`src/rtl/seg_pkg.sv`:
```
// Shared definitions for the multiplexed seven-segment bus: digit count,
// active-low segment codes (dp off) and decode helpers.
package seg_pkg;

   localparam int unsigned SEG_N = 6;

   // Active-low codes, bit 7 = dp (1 = off), bits 6:0 = g..a
   localparam logic [7:0] SEG_0 = 8'hC0;
   localparam logic [7:0] SEG_1 = 8'hF9;
   localparam logic [7:0] SEG_2 = 8'hA4;
   localparam logic [7:0] SEG_3 = 8'hB0;
   localparam logic [7:0] SEG_4 = 8'h99;
   localparam logic [7:0] SEG_5 = 8'h92;
   localparam logic [7:0] SEG_6 = 8'h82;
   localparam logic [7:0] SEG_7 = 8'hF8;
   localparam logic [7:0] SEG_8 = 8'h80;
   localparam logic [7:0] SEG_9 = 8'h90;
   localparam logic [7:0] SEG_A = 8'h88;
   localparam logic [7:0] SEG_B = 8'h83;
   localparam logic [7:0] SEG_C = 8'hC6;
   localparam logic [7:0] SEG_D = 8'hA1;
   localparam logic [7:0] SEG_E = 8'h86;
   localparam logic [7:0] SEG_F = 8'h8E;

   localparam logic [7:0] SEG_CODE [16] = '{
      SEG_0, SEG_1, SEG_2, SEG_3, SEG_4, SEG_5, SEG_6, SEG_7,
      SEG_8, SEG_9, SEG_A, SEG_B, SEG_C, SEG_D, SEG_E, SEG_F
   };

   typedef enum logic [1:0] {
      ST_WAIT,
      ST_SETTLE,
      ST_HELD
   } scan_state_e;

   // Returns {hit, nibble}; hit=0 when the pattern is not a hex glyph
   function automatic logic [4:0] seg_to_hex(input logic [6:0] s);
      logic [4:0] r;
      r = '0;
      for (int unsigned i = 0; i < 16; i++) begin
         if (!r[4] && (SEG_CODE[i][6:0] == s)) begin
            r = {1'b1, 4'(i)};
         end
      end
      return r;
   endfunction

   // Returns {ok, idx}; ok=1 only when exactly one select bit is low
   function automatic logic [3:0] onehot_low_idx(input logic [SEG_N-1:0] sel);
      logic [SEG_N-1:0] act;
      logic [3:0]       r;
      act = ~sel;
      r   = '0;
      if ((act != '0) && ((act & (act - 1'b1)) == '0)) begin
         r[3] = 1'b1;
         for (int unsigned i = 0; i < SEG_N; i++) begin
            if (act[i]) begin
               r[2:0] = 3'(i);
            end
         end
      end
      return r;
   endfunction

endpackage

```
`src/rtl/seg_scan_decoder_if.sv`:
```
// Bus bundle between the scanned display lines and the decoder readback.
// master drives sel/seg (display side), slave is the decoder.
interface seg_scan_decoder_if
   import seg_pkg::*;
   ();

   logic [SEG_N-1:0]   sel;
   logic [7:0]         seg;
   logic [4*SEG_N-1:0] digits;
   logic [SEG_N-1:0]   dp;
   logic [SEG_N-1:0]   digit_valid;
   logic               frame_done;
   logic               seg_err;
   logic               sel_err;
   logic               stale;

   modport master (
      output sel, seg,
      input  digits, dp, digit_valid, frame_done, seg_err, sel_err, stale
   );

   modport slave (
      input  sel, seg,
      output digits, dp, digit_valid, frame_done, seg_err, sel_err, stale
   );

endinterface

```
`src/rtl/seg_sync_stable.sv`:
```
// Synchronises sel/seg, detects any change against the previous sample and
// strobes once when both have been unchanged for SETTLE_CYC cycles.
module seg_sync_stable
   import seg_pkg::*;
#(
   parameter int unsigned SYNC_STAGES = 2,
   parameter int unsigned SETTLE_CYC  = 4
) (
   input  logic             clk,
   input  logic             rstn,
   input  logic [SEG_N-1:0] sel_i,
   input  logic [7:0]       seg_i,
   output logic [SEG_N-1:0] sel_o,
   output logic [7:0]       seg_o,
   output logic             change_o,
   output logic             settled_o
);

   localparam int unsigned CNT_W = 8;
   localparam logic [CNT_W-1:0] CNT_LAST = CNT_W'(SETTLE_CYC - 1);

   logic [SEG_N-1:0] sel_sync_q [SYNC_STAGES];
   logic [7:0]       seg_sync_q [SYNC_STAGES];
   logic [SEG_N-1:0] prev_sel_q;
   logic [7:0]       prev_seg_q;
   logic [CNT_W-1:0] cnt_q;
   logic             armed_q;
   logic             settled_q;
   logic [SEG_N-1:0] s_sel;
   logic [7:0]       s_seg;
   logic             change;

   assign s_sel  = sel_sync_q[SYNC_STAGES-1];
   assign s_seg  = seg_sync_q[SYNC_STAGES-1];
   assign change = (s_sel != prev_sel_q) || (s_seg != prev_seg_q);

   // Synchroniser chain and compare register; reset to the idle (blank) bus
   always_ff @(posedge clk or negedge rstn) begin
      if (!rstn) begin
         for (int unsigned i = 0; i < SYNC_STAGES; i++) begin
            sel_sync_q[i] <= '1;
            seg_sync_q[i] <= '1;
         end
         prev_sel_q <= '1;
         prev_seg_q <= '1;
      end else begin
         sel_sync_q[0] <= sel_i;
         seg_sync_q[0] <= seg_i;
         for (int unsigned i = 1; i < SYNC_STAGES; i++) begin
            sel_sync_q[i] <= sel_sync_q[i-1];
            seg_sync_q[i] <= seg_sync_q[i-1];
         end
         prev_sel_q <= s_sel;
         prev_seg_q <= s_seg;
      end
   end

   // Stable counter: re-armed by every change, fires a single strobe per settle
   always_ff @(posedge clk or negedge rstn) begin
      if (!rstn) begin
         cnt_q     <= '0;
         armed_q   <= 1'b0;
         settled_q <= 1'b0;
      end else begin
         settled_q <= 1'b0;
         if (change) begin
            cnt_q   <= '0;
            armed_q <= 1'b1;
         end else if (armed_q) begin
            if (cnt_q == CNT_LAST) begin
               armed_q   <= 1'b0;
               settled_q <= 1'b1;
            end else begin
               cnt_q <= cnt_q + 1'b1;
            end
         end
      end
   end

   // The compare register holds exactly the values that were stable while counting
   assign sel_o     = prev_sel_q;
   assign seg_o     = prev_seg_q;
   assign change_o  = change;
   assign settled_o = settled_q;

endmodule

```
`src/rtl/seg_scan_decoder.sv`:
```
// Receive side of the six-digit multiplexed seven-segment bus: captures each
// settled digit slot, decodes it to hex + dp and tracks frames and staleness.
module seg_scan_decoder
   import seg_pkg::*;
#(
   parameter int unsigned SYNC_STAGES = 2,
   parameter int unsigned SETTLE_CYC  = 4,
   parameter int unsigned TIMEOUT_CYC = 5000
) (
   input  logic              clk,
   input  logic              rstn,
   seg_scan_decoder_if.slave bus
);

   localparam int unsigned TMO_W = $clog2(TIMEOUT_CYC);
   localparam logic [TMO_W-1:0] TMO_LAST = TMO_W'(TIMEOUT_CYC - 1);

   scan_state_e        state_q;
   logic [4*SEG_N-1:0] digits_q, digits_d;
   logic [SEG_N-1:0]   dp_q, dp_d;
   logic [SEG_N-1:0]   valid_q, valid_d;
   logic [SEG_N-1:0]   mask_q, mask_d;
   logic               frame_done_q;
   logic               seg_err_q;
   logic               sel_err_q;
   logic               stale_q;
   logic [TMO_W-1:0]   tmo_q;

   logic [SEG_N-1:0]   set_sel;
   logic [7:0]         set_seg;
   logic               change;
   logic               settled;
   logic               settle_done;
   logic [3:0]         sel_chk;
   logic [4:0]         seg_chk;
   logic [2:0]         slot_k;
   logic               sel_ok;
   logic               sel_blank;
   logic               cap_hit;

   seg_sync_stable #(
      .SYNC_STAGES (SYNC_STAGES),
      .SETTLE_CYC  (SETTLE_CYC)
   ) u_sync (
      .clk       (clk),
      .rstn      (rstn),
      .sel_i     (bus.sel),
      .seg_i     (bus.seg),
      .sel_o     (set_sel),
      .seg_o     (set_seg),
      .change_o  (change),
      .settled_o (settled)
   );

   // Decode the settled slot and form the post-capture storage values
   always_comb begin
      settle_done = settled && (state_q == ST_SETTLE);
      sel_chk     = onehot_low_idx(set_sel);
      seg_chk     = seg_to_hex(set_seg[6:0]);
      slot_k      = sel_chk[2:0];
      sel_ok      = sel_chk[3];
      sel_blank   = &set_sel;
      cap_hit     = settle_done && sel_ok && seg_chk[4];

      digits_d                   = digits_q;
      digits_d[{slot_k, 2'b00} +: 4] = seg_chk[3:0];
      dp_d                       = dp_q;
      dp_d[slot_k]               = ~set_seg[7];
      valid_d                    = valid_q;
      valid_d[slot_k]            = 1'b1;
      mask_d                     = mask_q | (SEG_N'(1) << slot_k);
   end

   // Scan FSM with capture, frame tracking and timeout; all outputs registered
   always_ff @(posedge clk or negedge rstn) begin
      if (!rstn) begin
         state_q      <= ST_WAIT;
         digits_q     <= '0;
         dp_q         <= '0;
         valid_q      <= '0;
         mask_q       <= '0;
         frame_done_q <= 1'b0;
         seg_err_q    <= 1'b0;
         sel_err_q    <= 1'b0;
         stale_q      <= 1'b0;
         tmo_q        <= '0;
      end else begin
         frame_done_q <= 1'b0;
         seg_err_q    <= 1'b0;
         sel_err_q    <= 1'b0;

         // A change arriving together with the settle strobe re-enters SETTLE,
         // keeping the FSM aligned with the re-armed stable counter
         case (state_q)
            ST_WAIT, ST_HELD: begin
               if (change) state_q <= ST_SETTLE;
            end
            ST_SETTLE: begin
               if (settle_done && !change) state_q <= sel_blank ? ST_WAIT : ST_HELD;
            end
            default: state_q <= ST_WAIT;
         endcase

         if (cap_hit) begin
            digits_q <= digits_d;
            dp_q     <= dp_d;
            valid_q  <= valid_d;
            stale_q  <= 1'b0;
            tmo_q    <= '0;
            if (slot_k == 3'd0) begin
               frame_done_q <= (mask_d == '1);
               mask_q       <= '0;
            end else begin
               mask_q <= mask_d;
            end
         end else begin
            if (settle_done && sel_ok) seg_err_q <= 1'b1;
            if (settle_done && !sel_ok && !sel_blank) sel_err_q <= 1'b1;
            if (tmo_q == TMO_LAST) begin
               stale_q <= 1'b1;
               valid_q <= '0;
               mask_q  <= '0;
            end else begin
               tmo_q <= tmo_q + 1'b1;
            end
         end
      end
   end

   assign bus.digits      = digits_q;
   assign bus.dp          = dp_q;
   assign bus.digit_valid = valid_q;
   assign bus.frame_done  = frame_done_q;
   assign bus.seg_err     = seg_err_q;
   assign bus.sel_err     = sel_err_q;
   assign bus.stale       = stale_q;

endmodule
```
`src/flat_wrapper.sv`:
```
// flat-port wrapper written by rule: the top's interface ports become plain ports
module seg_scan_decoder_flat import seg_pkg::*;
#(
   parameter int unsigned SYNC_STAGES = 2,
   parameter int unsigned SETTLE_CYC  = 4,
   parameter int unsigned TIMEOUT_CYC = 5000
)
  (clk, rstn, bus_sel, bus_seg, bus_digits, bus_dp, bus_digit_valid, bus_frame_done, bus_seg_err, bus_sel_err, bus_stale);
  seg_scan_decoder_if bus_i ();
  input  logic clk;
  input  logic rstn;
  input wire logic [$bits(bus_i.sel)-1:0] bus_sel;
  input wire logic [$bits(bus_i.seg)-1:0] bus_seg;
  output wire logic [$bits(bus_i.digits)-1:0] bus_digits;
  output wire logic [$bits(bus_i.dp)-1:0] bus_dp;
  output wire logic [$bits(bus_i.digit_valid)-1:0] bus_digit_valid;
  output wire logic [$bits(bus_i.frame_done)-1:0] bus_frame_done;
  output wire logic [$bits(bus_i.seg_err)-1:0] bus_seg_err;
  output wire logic [$bits(bus_i.sel_err)-1:0] bus_sel_err;
  output wire logic [$bits(bus_i.stale)-1:0] bus_stale;
  assign bus_i.sel = bus_sel;
  assign bus_i.seg = bus_seg;
  assign bus_digits = bus_i.digits;
  assign bus_dp = bus_i.dp;
  assign bus_digit_valid = bus_i.digit_valid;
  assign bus_frame_done = bus_i.frame_done;
  assign bus_seg_err = bus_i.seg_err;
  assign bus_sel_err = bus_i.sel_err;
  assign bus_stale = bus_i.stale;
  seg_scan_decoder #(.SYNC_STAGES(SYNC_STAGES), .SETTLE_CYC(SETTLE_CYC), .TIMEOUT_CYC(TIMEOUT_CYC)) u_core (.clk(clk), .rstn(rstn), .bus(bus_i));
endmodule
```
`config.mk`:
```
export PLATFORM = ihp-sg13g2
export DESIGN_NAME = seg_scan_decoder_flat
export DESIGN_NICKNAME = d
export VERILOG_FILES = /design/src/rtl/seg_pkg.sv /design/src/rtl/seg_scan_decoder_if.sv /design/src/rtl/seg_sync_stable.sv /design/src/rtl/seg_scan_decoder.sv /design/src/flat_wrapper.sv
export SDC_FILE = /design/constraint.sdc
export NUM_CORES = 1
export LEC_CHECK = 0
export BUFFER_PORTS_ARGS = -buffer_cell sg13g2_buf_4
export CAP_MARGIN = 40
export CORE_UTILIZATION = 30
export DETAILED_ROUTE_END_ITERATION = 7
export HOLD_SLACK_MARGIN = 0.03
export SLEW_MARGIN = 20
export SYNTH_ARGS = -nofsm -noshare
export SYNTH_HDL_FRONTEND = slang
export SYNTH_SLANG_ARGS = --single-unit
```
`constraint.sdc`:
```
create_clock -name clk -period 1.5 [get_ports clk]
set_input_delay 0.075 -clock clk [delete_from_list [all_inputs] [get_ports clk]]
set_output_delay 0.075 -clock clk [all_outputs]
set_load 0.005 [all_outputs]
```
After elaboration in Yosys (flattened, before gate mapping)
Index checks and enable logic that the tools add are counted.
{ "classes": {"n_reduce_logical": 53, "mux": 53, "magnitude_cmp": 2, "shift": 3, "n_div": 0, "add_sub_neg": 4, "bitwise_logic": 5, "mul": 0, "n_eq_ne": 26} }
{ "op_table": {"columns": ["op", "count"], "rows": [
  ["$mux 5", 16],
  ["$eq 7x7->1 const A", 4],
  ["$mux 13", 2],
  ["$bwmux 24", 1],
  ["$mux 6", 4],
  ["$mux 8", 3],
  ["$shift 4x7->24 const A", 1],
  ["$shiftx 4x7->24", 1],
  ["$logic_and 1x1->1", 23],
  ["$eq 5x7->1 const A", 3],
  ["$eq 6x7->1 const A", 3],
  ["$logic_not 1->1", 18],
  ["$mux 1", 16],
  ["$eq 2x7->1 const A", 2],
  ["$eq 4x7->1 const A", 2],
  ["$add 13x1->13 const B", 1],
  ["$eq 13x13->1 const B", 1],
  ["$or 6x6->6", 2],
  ["$mux 2", 5],
  ["$add 8x1->8 const B", 1],
  ["$eq 8x2->1 const B", 1],
  ["$ne 8x8->1", 1],
  ["$eq 3x7->1 const A", 1],
  ["$logic_not 7->1", 1],
  ["28 further kinds", 33]
]} }
{ "word_totals": {"latch_bits": 0, "ram_bits": 0, "ff_bits": 113, "word_cells": 165, "romBits": 0, "mem_count": 0, "inputBits": 16, "output_inout_bits": 40} }

Logic depth before layout (Yosys ltp)
Gate-level depths: netlist of run 1.
{ "logic_depth": {"depth_word": 49, "depth_mapped": 10} }

Modules after synthesis
From an unflattened synthesis of run 1, not the netlist that was laid out.
{ "unflattened": {"cells_unflattened": 457, "area_unflattened_um2": 9099.1} }
{ "modules_own_cells": {"columns": ["module", "area_per_inst_um2", "cells_per_inst", "instances"], "rows": [
  ["seg_scan_decoder", 5778.8, 324, 1],
  ["seg_sync_stable", 3320.4, 133, 1]
]} }

Worst setup path after synthesis of run 1
OpenSTA, ideal clock, no wires.
{ "synth_timing": {"path_kind": "flip-flop to flip-flop", "start": "register u_core.u_sync.prev_sel_q[2] (netlist: u_core.u_sync.sel_o[2])", "end": "register u_core.digits_q[10] (netlist: u_core.bus.digits[10])", "arrival_ns": 1.380, "path_slack_ns": -0.003, "required_time_ns": 1.377, "synth_period_minus_slack_ns": 1.503, "path_stages_with_launch": 10, "cell_sequence": "dfrbpq_1 > buf_16 > nor3_2 > nand3_1 > buf_4 > a221oi_1 > and4_2 > and2_2 > buf_8 > mux2_1"} }
{ "synth_between": {"elab_chain_len": 9, "word_cells_on_any_way": 17, "cone_classes": "add/sub: 2; shift: 2; mux: 6; bitwise: 2; reduce/logical: 5"} }
{ "synth_lines": {"columns": ["element", "line", "rtl"], "rows": [
  ["from (decl)", "seg_sync_stable.sv:24", "logic [SEG_N-1:0] prev_sel_q;"],
  ["from (signal assigned)", "seg_sync_stable.sv:53", "prev_sel_q <= s_sel;"],
  ["$not 6->6 (*)", "seg_pkg.sv:52", "act = ~sel;"],
  ["$sub 6x1->6 or $mux 2 (tied branches)", "seg_pkg.sv:54, seg_pkg.sv:57", null],
  ["$and 6x6->6 or $mux 2 (tied branches)", "seg_pkg.sv:54, seg_pkg.sv:57", null],
  ["$logic_not 6->1 or $mux 3 (tied branches)", "seg_pkg.sv:54, seg_pkg.sv:57", null],
  ["$logic_and 1x1->1 or $mux 3 (tied branches)", "seg_pkg.sv:54, seg_pkg.sv:57", null],
  ["$mux 4 (*)", "seg_pkg.sv:54", "if ((act != '0) && ((act & (act - 1'b1)) == '0)) begin"],
  ["$neg 5->7", "seg_scan_decoder.sv:66", "digits_d[{slot_k, 2'b00} +: 4] = seg_chk[3:0];"],
  ["$shiftx 4x7->24 or $shift 4x7->24 (tied branches)", "seg_scan_decoder.sv:66", null],
  ["$bwmux 24", "seg_scan_decoder.sv:66", null],
  ["to (signal assigned)", "seg_scan_decoder.sv:105", "digits_q <= digits_d;"],
  ["to (decl)", "seg_scan_decoder.sv:19", "logic [4*SEG_N-1:0] digits_q, digits_d;"]
]} }
Every way passes the cells marked *; elsewhere a longest branch is shown, timed or not.
A chain may end at the register's enable or synchronous reset.

Final worst setup path of run 1
{ "layout_timing": {"start": "register u_core.u_sync.prev_seg_q[6] (netlist: u_core.u_sync.seg_o[6])", "end": "register u_core.digits_q[2] (netlist: u_core.bus.digits[2])"} }
{ "layout_between": {"elab_chain_len": 49, "word_cells_on_any_way": 65, "cone_classes": "eq/ne: 15; shift: 1; mux: 17; reduce/logical: 32"} }
{ "layout_lines": {"columns": ["element", "line", "rtl"], "rows": [
  ["from (decl)", "seg_sync_stable.sv:25", "logic [7:0] prev_seg_q;"],
  ["from (signal assigned)", "seg_sync_stable.sv:54", "prev_seg_q <= s_seg;"],
  ["$eq 7x7->1", "seg_pkg.sv:41", "if (!r[4] && (SEG_CODE[i][6:0] == s)) begin"],
  ["$mux 5", "seg_pkg.sv:41", null],
  ["$logic_not 1->1", "seg_pkg.sv:41", null],
  ["$logic_and 1x1->1", "seg_pkg.sv:41", null],
  ["$mux 5", "seg_pkg.sv:41", null],
  ["$logic_not 1->1", "seg_pkg.sv:41", null],
  ["$logic_and 1x1->1", "seg_pkg.sv:41", null],
  ["$mux 5", "seg_pkg.sv:41", null],
  ["[... 33 more ...]", null, null],
  ["$logic_not 1->1", "seg_pkg.sv:41", null],
  ["$logic_and 1x1->1", "seg_pkg.sv:41", null],
  ["$mux 5", "seg_pkg.sv:41", null],
  ["$logic_not 1->1", "seg_pkg.sv:41", null],
  ["$logic_and 1x1->1", "seg_pkg.sv:41", null],
  ["$mux 5 (*)", "seg_pkg.sv:41", null],
  ["$shiftx 4x7->24", "seg_scan_decoder.sv:66", null],
  ["$bwmux 24", "seg_scan_decoder.sv:66", null]
]} }
Marks and branches as above.

==> results of run 1 <==
## power by group
part	total [uW]	switching (uW)	internal (uW)
Clock	2400	802	1600
Combinational	230	119	111
Sequential	4070	28.0	4040
## sequential cells by signal (all words and copies together) (netlist names), 8 cells and up
name,flops
u_core.u_sync.s_seg,8
u_core.u_sync.seg_o,8
u_core.bus.digits,24
u_core.tmo_q,13
u_core.u_sync.cnt_q,8
u_core.u_sync.seg_sync_q,8
## cell families after synthesis
group,Yosys count,synth area share [%]
simple gates,151,16.3
flops,112,59.7
buf+inv,72,7.32
xor+xnor,37,5.84
compound gates,43,4.95
mux,30,5.92
## worst paths after layout
check / start / end / slack, ps
max: u_core.u_sync.seg_o[6] / u_core.bus.digits[2] / 80
min: u_core.u_sync.seg_sync_q[10] / u_core.u_sync.s_seg[2] / 190
max reg2reg: u_core.u_sync.seg_o[6] / u_core.bus.digits[2] / 80
min reg2reg: u_core.u_sync.seg_sync_q[10] / u_core.u_sync.s_seg[2] / 190
max in group asynchronous: rstn / u_core.tmo_q[0] / 620
min in group asynchronous: rstn / u_core.u_sync.sel_o[3] / 370
## timing repair
item                       CTS  global route
resized for setup            4            15
hold buffers                15             0
setup buffers                1            13
pin swaps                    1             9
setup endpoints to repair   18            59
hold endpoints to repair    15             0
## cell type report
type | instances | area (sq um)
clock buffer | 17 | 749
timing repair buffer | 146 | 1690
multi-input combinational | 261 | 3040
sequential | 112 | 5500
fill | 1788 | 18500
inverter | 39 | 212
## cells in the final DEF (no fill, tap or decap), types with 8 or more instances in the layout
cell and n:
nor2b_1 11, xor2_1 25, buf_4 56, nor4_1 9, a221oi_1 9, a21oi_1 20
buf_16 16, o21ai_1 9, nand3_1 18, mux2_1 30, nand2_1 11, inv_1 39
dfrbpq_2 9, dfrbpq_1 103, nand4_1 14, nor2_1 30, dlygate4sd3_1 15, buf_1 58
buf_2 13, and2_1 8, xnor2_1 12
## through the flow
step / util [%] / TNS [ps] / cells / hold slack (ps)
3_3_place_gp: 33.8 / 0 / 529 / 185
5_1_grt: 37.7 / -56.8 / 575 / 195
3_5_place_dp: 33.8 / -24.1 / 529 / 184
4_1_cts: 37.2 / 0 / 562 / 192
6_report: 37.7 / 0 / 575 / 192
2_1_floorplan: - / 0 / 445 / 126
## per-layer routing
layer / part of all wire [%] / routed length, um / GRT usage (%)
Metal5: 0 / 0 / 0
Metal4: 1.1 / 165 / 0
Metal3: 44 / 6670 / 7.58
Metal2: 55 / 8210 / 11.6
==> results_dict.tcl, run 1 <==
set metrics [dict create \
    io_pins 56 \
    syn_inst 445 \
    synth-seq-cells 112 \
    report.final.slew_viol_count 0 \
    dr.first_iter.drc_count 116 \
    cts_made_buffers 17 \
    end_kind "flop" \
    diodes 0 \
    yosys.area.top_type "dfrbpq_1" \
    place_worst_setup_slack_ps -8.69 \
    ys.warnings.count 1 \
    fmax_ghz 0.702 \
    clk_path_buf_depth 2 \
    finalHoldViolCount 0 \
    tap_cells 0 \
    critPathKind "flop to flop" \
    crit_arrival_ps 1600 \
    antenna_found_initial 0 \
    grt_pass1_wl_mm 24.2 \
    wl_mm 15.0 \
    nets 593 \
    initial_core_util_pct 30.9 \
    dp_hpwl_mm 11.5 \
    grt_overflow 0 \
    ys_seq_area_share_pct 59.7 \
    routedWlPerCell_um 26.1 \
    setup_viol 0 \
    fp.dieH_um 210 \
    via_count 3485 \
    port_buffers 55 \
    dieArea_sq_mm 0.0441 \
    die_x_um 210 \
    timing.final.crit_share_pct 95.0 \
    status "complete, but fails checks" \
    firstDrtPassIters 4 \
    drv_cap 0 \
    violations "max-fanout violations" \
    min_path_cells 0 \
    synthFlopType "dfrbpq_1" \
    design_area_sq_mm 0.0112 \
    first_global_vias 3740 \
    placed_area_sq_mm 0.0100 \
    max_slew_margin_pct 89.6 \
    finalCriticalPeriod_ps 1420 \
    hold_path.class "flop to flop" \
    synthTopCellsByArea "dfrbpq_1 (60%), mux2_1 (5.9%), xor2_1 (3.9%)" \
    worst_slew_pin_slew_ps 260 \
    cts_root_buffer "buf_8" \
    slowest_delay_ps 250 \
    crit_family "simple AND/OR/NAND/NOR gates" \
    synth_top_area_share_pct 59.7 \
    post_route_cells_drive_above_1_share_pct 19.7 \
    syn_area_per_cell_sq_um 20.7 \
    drc 0 \
    synth.cell_area_sq_mm 0.00919 \
    synth.cells.most_frequent "dfrbpq_1 (112), inv_1 (39), mux2_1 (30), nor2_1 (30), xor2_1 (25)" \
    ir_worst_vdd_uv 15600 \
    crit_slowest_cell "dfrbpq_1" \
    cp.buffers_inverters 2 \
    powerDensity_mw_per_mm2 598 \
    area_delta_synth_final_pct 21.8 \
    finalWorstSetupSlack_ps 75.1 \
    antenna_left 0 \
    core-area_sq_mm 0.0297 \
    yosysMostFrequentCell "dfrbpq_1" \
    critPathRequiredTime_ps 1680 \
    path_clk_slew_ps 30 \
    grt.total_usage_pct 4.69 \
    total_power_uw 6700 \
    vias_per_cell 6.06 \
    grt_max_degree 17 \
    clk_latency_ps 300 \
    drv_fanout 1 \
    path_max_fanout 8 \
    start_kind "flop" \
    cts_tree "done" \
    htreeDepth 4 \
    gp_congestion 0.510 \
    worstRegToRegCells 8 \
    path_depth 8 \
    crit_chain "nor2b_1 -> and4_1 -> a21oi_1 -> and4_2 -> buf_1 -> nor3_2 -> buf_8 -> mux2_1" \
    rows 45 \
    fin_skew_ps 6.22 \
    cts.sinks 112 \
    synth_cell_types 35 \
    syn_nets 461 \
    power_leakage_uw 1.24 \
]
Note: power is estimated with default switching activity, not from simulation.
==> run 2, diff against run 1 <==
--- a/config.mk
+++ b/config.mk
@@ -10,2 +10,3 @@
 export CORE_UTILIZATION = 30
+export CTS_BUF_LIST = sg13g2_buf_16
 export DETAILED_ROUTE_END_ITERATION = 7
--- a/constraint.sdc
+++ b/constraint.sdc
@@ -3,2 +3,2 @@
 set_output_delay 0.075 -clock clk [all_outputs]
-set_load 0.005 [all_outputs]
+set_load 0.05 [all_outputs]
==> run 2 against run 1 <==
- the run still ends with max-fanout violations unresolved
- final cell count up 0.35%
- cell area rose by 0.23%
- first-iteration DRC count shrank 15%
- sequential power barely moved
- count of clock-buffer cells in the layout stayed put
- clock power is 2% higher
- power increased by 0.62%
- via count about the same
- hold slack worse by 110 ps
- global-route usage about the same
- non-clock buffer count is 2 higher
- critical path type unchanged
- critical endpoint unchanged
==> results_dict.tcl, run 2 (synthesized netlist as in run 1, its figures left out) <==
set metrics [dict create \
    status "complete, but fails checks" \
    violations "max-fanout violations" \
    clk_path_buf_depth 2 \
    path_clk_slew_ps 30 \
    dr.first_iter.drc_count 99 \
    post-route-util_pct 37.8 \
    crit_slowest_cell "dfrbpq_1" \
    timing.final.crit_share_pct 95.0 \
    regArea_sq_mm 0.00550 \
    htreeDepth 4 \
    port_buffers 55 \
    routedWlPerCell_um 26.2 \
    final_cell_mix "dfrbpq_1 (104), buf_1 (61), buf_4 (56), inv_1 (39)" \
    nets 595 \
    setup_viol 0 \
    grt_overflow 0 \
    drv_fanout 1 \
    num-fill-cells 1788 \
    start_kind "flop" \
    clk_latency_ps 220 \
    tap_cells 0 \
    power_leakage_uw 1.24 \
    drv_cap 0 \
    grt.total_usage_pct 4.69 \
    firstDrtPassIters 4 \
    dp_hpwl_mm 11.5 \
    via_count 3487 \
    hold_slack_ps 78.0 \
    slowest_delay_ps 210 \
    fin_skew_ps 7.12 \
    dieArea_sq_mm 0.0441 \
    worstRegToRegCells 9 \
    io_pins 56 \
    path_max_fanout 6 \
    cts_made_buffers 17 \
    gp_congestion 0.510 \
    die_x_um 210 \
    largest_register_ff_count 24 \
    fin_tns_setup_ps 0 \
    max_slew_margin_pct 89.4 \
    report.final.slew_viol_count 0 \
    wl_mm 15.1 \
    finalCriticalPeriod_ps 1430 \
    final_common_cell "dfrbpq_1" \
    crit_chain "buf_2 -> nor2b_1 -> and4_1 -> a21oi_1 -> and4_2 -> buf_1 -> nor3_2 -> buf_8 -> mux2_1" \
    worst_slew_pin_slew_ps 265 \
    core-area_sq_mm 0.0297 \
    fp.dieH_um 210 \
    antenna_left 0 \
    critPathRequiredTime_ps 1600 \
    finalHoldViolCount 0 \
    cts_tree "done" \
    vias_per_cell 6.04 \
    post_route_cells_drive_above_1_share_pct 19.4 \
    ir_worst_vdd_uv 12900 \
    antenna_found_initial 0 \
    crit_arrival_ps 1520 \
    critPathKind "flop to flop" \
    cts_root_buffer "buf_16" \
    hold_path.class "input port to async pin" \
    drc 0 \
    powerDensity_mw_per_mm2 601 \
    fmax_ghz 0.702 \
    cts.sinks 112 \
    grt_max_degree 17 \
    end_kind "flop" \
    initial_core_util_pct 30.9 \
    grt_pass1_wl_mm 24.2 \
    multiInputGateArea_sq_mm 0.00304 \
    diodes 0 \
    rows 45 \
    area_delta_synth_final_pct 22.1 \
    first_global_vias 3733 \
]
## run 2: changes by cell type in the layout (fill, tap and decap cells not counted)
cell,previous run,this run
buf_1,58,61
buf_16,16,17
buf_8,5,4
dfrbpq_1,103,104
dfrbpq_2,9,8
dlygate4sd3_1,15,14
## run 2: per-layer routing
metal / vias to the layer above / GRT usage [%] / share of wire (%) / wire (um)
Metal3: 59 / 7.61 / 44 / 6660
Metal2: 1568 / 11.6 / 55 / 8280
Metal5: - / 0 / 0.073 / 11
Metal4: 2 / 0 / 1.1 / 170
Metal1: 1858 / - / - / -
## run 2: where the power goes
part / internal, uW / total (uW) / switching (uW)
logic: 111 / 231 / 120
clock network: 1630 / 2440 / 801
registers: 4050 / 4080 / 27.7
total: 5790 / 6740 / 948
## run 2: worst paths after layout
kind / start / to / slack [ps]
hold reg to reg: u_core.u_sync.seg_sync_q[10] / u_core.u_sync.s_seg[2] / 190
min in group clk: u_core.u_sync.seg_sync_q[10] / u_core.u_sync.s_seg[2] / 190
hold / removal: rstn / u_core.u_sync.sel_o[3] / 80
setup reg to reg: u_core.u_sync.seg_o[5] / u_core.bus.digits[2] / 70
max in group asynchronous: rstn / u_core.u_sync.s_seg[4] / 920
setup / recovery: u_core.u_sync.seg_o[5] / u_core.bus.digits[2] / 70
## run 2: critical path: cells and delay by family (launching register included)
family	cells	cell delay (ps)
mux	1	150
flops	1	210
simple gates	4	550
compound gates	1	90
buf+inv	3	320
## run 2: what timing repair did
item / CTS / global route
endpoints found under the setup margin: 19 / 59
gates resized for setup: 4 / 14
hold buffers: 14 / 0
gates cloned: 0 / 0
setup buffers: 1 / 16
endpoints found under the hold margin: 14 / 0
pin swaps: 1 / 9
## run 2: final cells by class
class                   count  share of cell area, %
inverters                  39                   1.89
multi-input cells         261                   27.1
clock buffers              17                   6.87
repair buffers            148                   15.1
flip-flops and latches    112                   49.0
## run 2: stage by stage
stage                     total power (uW)  worst slack (ps)  area, sq um  instances
after CTS                             6780              4.80        11000        561
after detailed placement              4290             -8.69        10000        529
after floorplan                       4210              8.12         9190        445
after global routing                  6920             -29.9        11200        577
final                                 6740              74.8        11200        577
after global placement                4290              44.9        10000        529
==> run 3, diff against run 2 <==
Clock period 1.5 ns to 1.4 ns, I/O delays scaled along.
==> run 3 against run 2 <==
- the flow finishes with violations (max-fanout violations, negative setup slack)
- power is 8.9% higher
- register-to-register slack worse by 110 ps
- clock power is 10% higher
- via count is 4.8% higher
- count of clock-buffer cells in the layout stayed put
- cell area is 4.8% higher
- first-iteration DRC count is 59% higher
- clock skew is 2.2 ps lower
- utilization is 1.8 points higher
- setup slack worse by 110 ps
- combinational power is 24% higher
- critical path depth is 1 lower
==> results_dict.tcl, run 3 (synthesized netlist as in run 1, its figures left out) <==
set metrics [dict create \
    drc 0 \
    status "complete, but fails checks" \
    routedWlPerCell_um 25.8 \
    end_kind "flop" \
    setup_viol 29 \
    initial_core_util_pct 30.9 \
    drv_fanout 1 \
    hold_path.class "input port to async pin" \
    wl_metal2_mm 8.90 \
    diodes 0 \
    ir_worst_vdd_uv 12200 \
    dieArea_sq_mm 0.0441 \
    fin_skew_ps 4.90 \
    cts_made_buffers 17 \
    firstDrtPassIters 4 \
    grt_max_degree 17 \
    grt_pass1_wl_mm 25.4 \
    dp_hpwl_mm 11.9 \
    cts.sinks 112 \
    largest_register_ff_count 24 \
    port_buffers 55 \
    post-route-util_pct 39.6 \
    antenna_found_initial 0 \
    path_clk_slew_ps 30 \
    via_count 3654 \
    final_cell_mix "dfrbpq_1 (105), buf_1 (80), buf_4 (57), inv_1 (54), mux2_1 (30)" \
    dr.first_iter.drc_count 157 \
    gp_congestion 0.510 \
    powerDensity_mw_per_mm2 624 \
    antenna_left 0 \
    crit_arrival_ps 1530 \
    metal3WireLength_mm 6.85 \
    final_common_cell "dfrbpq_1" \
    path_max_fanout 6 \
    grt.total_usage_pct 4.92 \
    nets 627 \
    htreeDepth 4 \
    finalCriticalPeriod_ps 1440 \
    cts_tree "done" \
    fp.dieH_um 210 \
    critPathRequiredTime_ps 1500 \
    die_x_um 210 \
    clk_latency_ps 220 \
    place_worst_setup_slack_ps -133 \
    io_pins 56 \
    grt_overflow 0 \
    violations "max-fanout violations, negative setup slack" \
    start_kind "flop" \
    post_route_cells_drive_above_1_share_pct 22.9 \
    cts_root_buffer "buf_16" \
    worst_slew_pin_slew_ps 254 \
    rsz0062_at_grt "yes" \
    core-area_sq_mm 0.0297 \
    report.final.slew_viol_count 0 \
    wl_metal4_um 327 \
    max_slew_margin_pct 89.9 \
    tap_cells 0 \
    finalWorstSetupSlack_ps -38.0 \
    fmax_ghz 0.695 \
    timing.final.crit_share_pct 103 \
    finalHoldViolCount 0 \
    rows 45 \
    area_delta_synth_final_pct 28.0 \
    vias_per_cell 5.86 \
    power_leakage_uw 1.21 \
    critPathKind "flop to flop" \
    drv_cap 0 \
    first_global_vias 3870 \
    clk_path_buf_depth 2 \
    wl_mm 16.1 \
]
-- run 3: repair_timing --
action	4_1_cts	5_1_grt
pin swaps	17	29
hold buffers	14	0
hold endpoints to repair	14	0
setup buffers	10	11
setup endpoints to repair	56	61
gates resized for setup	17	32
-- run 3: per-layer routing --
layer / up-vias / share of wire [%] / global-route usage (%)
Metal4: 0 / 2.0 / 0.0700
Metal3: 65 / 43 / 7.62
Metal5: - / 0 / 0
Metal2: 1645 / 55 / 12.5
Metal1: 1944 / - / -
-- run 3: area by class of cell --
class	instances	area, sq um
Clock buffer	17	771
Inverter	39	212
Sequential cell	112	5500
Fill cell	1790	18000
Clock inverter	15	81.6
Multi-Input combinational cell	261	3150
Timing Repair Buffer	180	2050
-- run 3: final timing paths --
kind / startpoint / end / slack (ps) / cells past startpoint
worst max-delay path: u_core.u_sync.seg_o[0] / u_core.bus.dp[3] / -40 / 8
worst min-delay path: rstn / u_core.u_sync.s_seg[7] / 70 / 1
worst max register to register: u_core.u_sync.seg_o[0] / u_core.bus.dp[3] / -40 / 8
worst min register to register: u_core.u_sync.sel_sync_q[8] / u_core.u_sync.s_sel[2] / 190 / 0
max in group asynchronous: rstn / u_core.bus.digits[7] / 810 / 3
min in group clk: u_core.u_sync.sel_sync_q[8] / u_core.u_sync.s_sel[2] / 190 / 0
-- run 3: report_power, final --
part / internal [uW] / total (uW) / switching (uW)
combinational: 145 / 287 / 142
sequential: 4340 / 4360 / 28.9
clock: 1780 / 2690 / 904
-- run 3: critical path, cell delays in order (launching register included) --
cell,delay [ps]
dfrbpq_2,210
nor2b_2,100
mux2_1,130
a221oi_1,170
buf_1,120
and4_2,220
buf_8,100
or3_1,100
mux2_1,170
-- run 3: stage by stage --
step / setup TNS (ps) / instances / total power [uW] / cell area, sq um / hold slack (ps)
2_1_floorplan: -153 / 445 / 4520 / 9200 / 121
3_3_place_gp: -690 / 560 / 4610 / 10300 / 186
3_5_place_dp: -2730 / 560 / 4620 / 10300 / 186
4_1_cts: -141 / 615 / 7370 / 11500 / 65.1
5_1_grt: -3660 / 624 / 7530 / 11800 / 66.6
6_report: -491 / 624 / 7340 / 11800 / 71.6
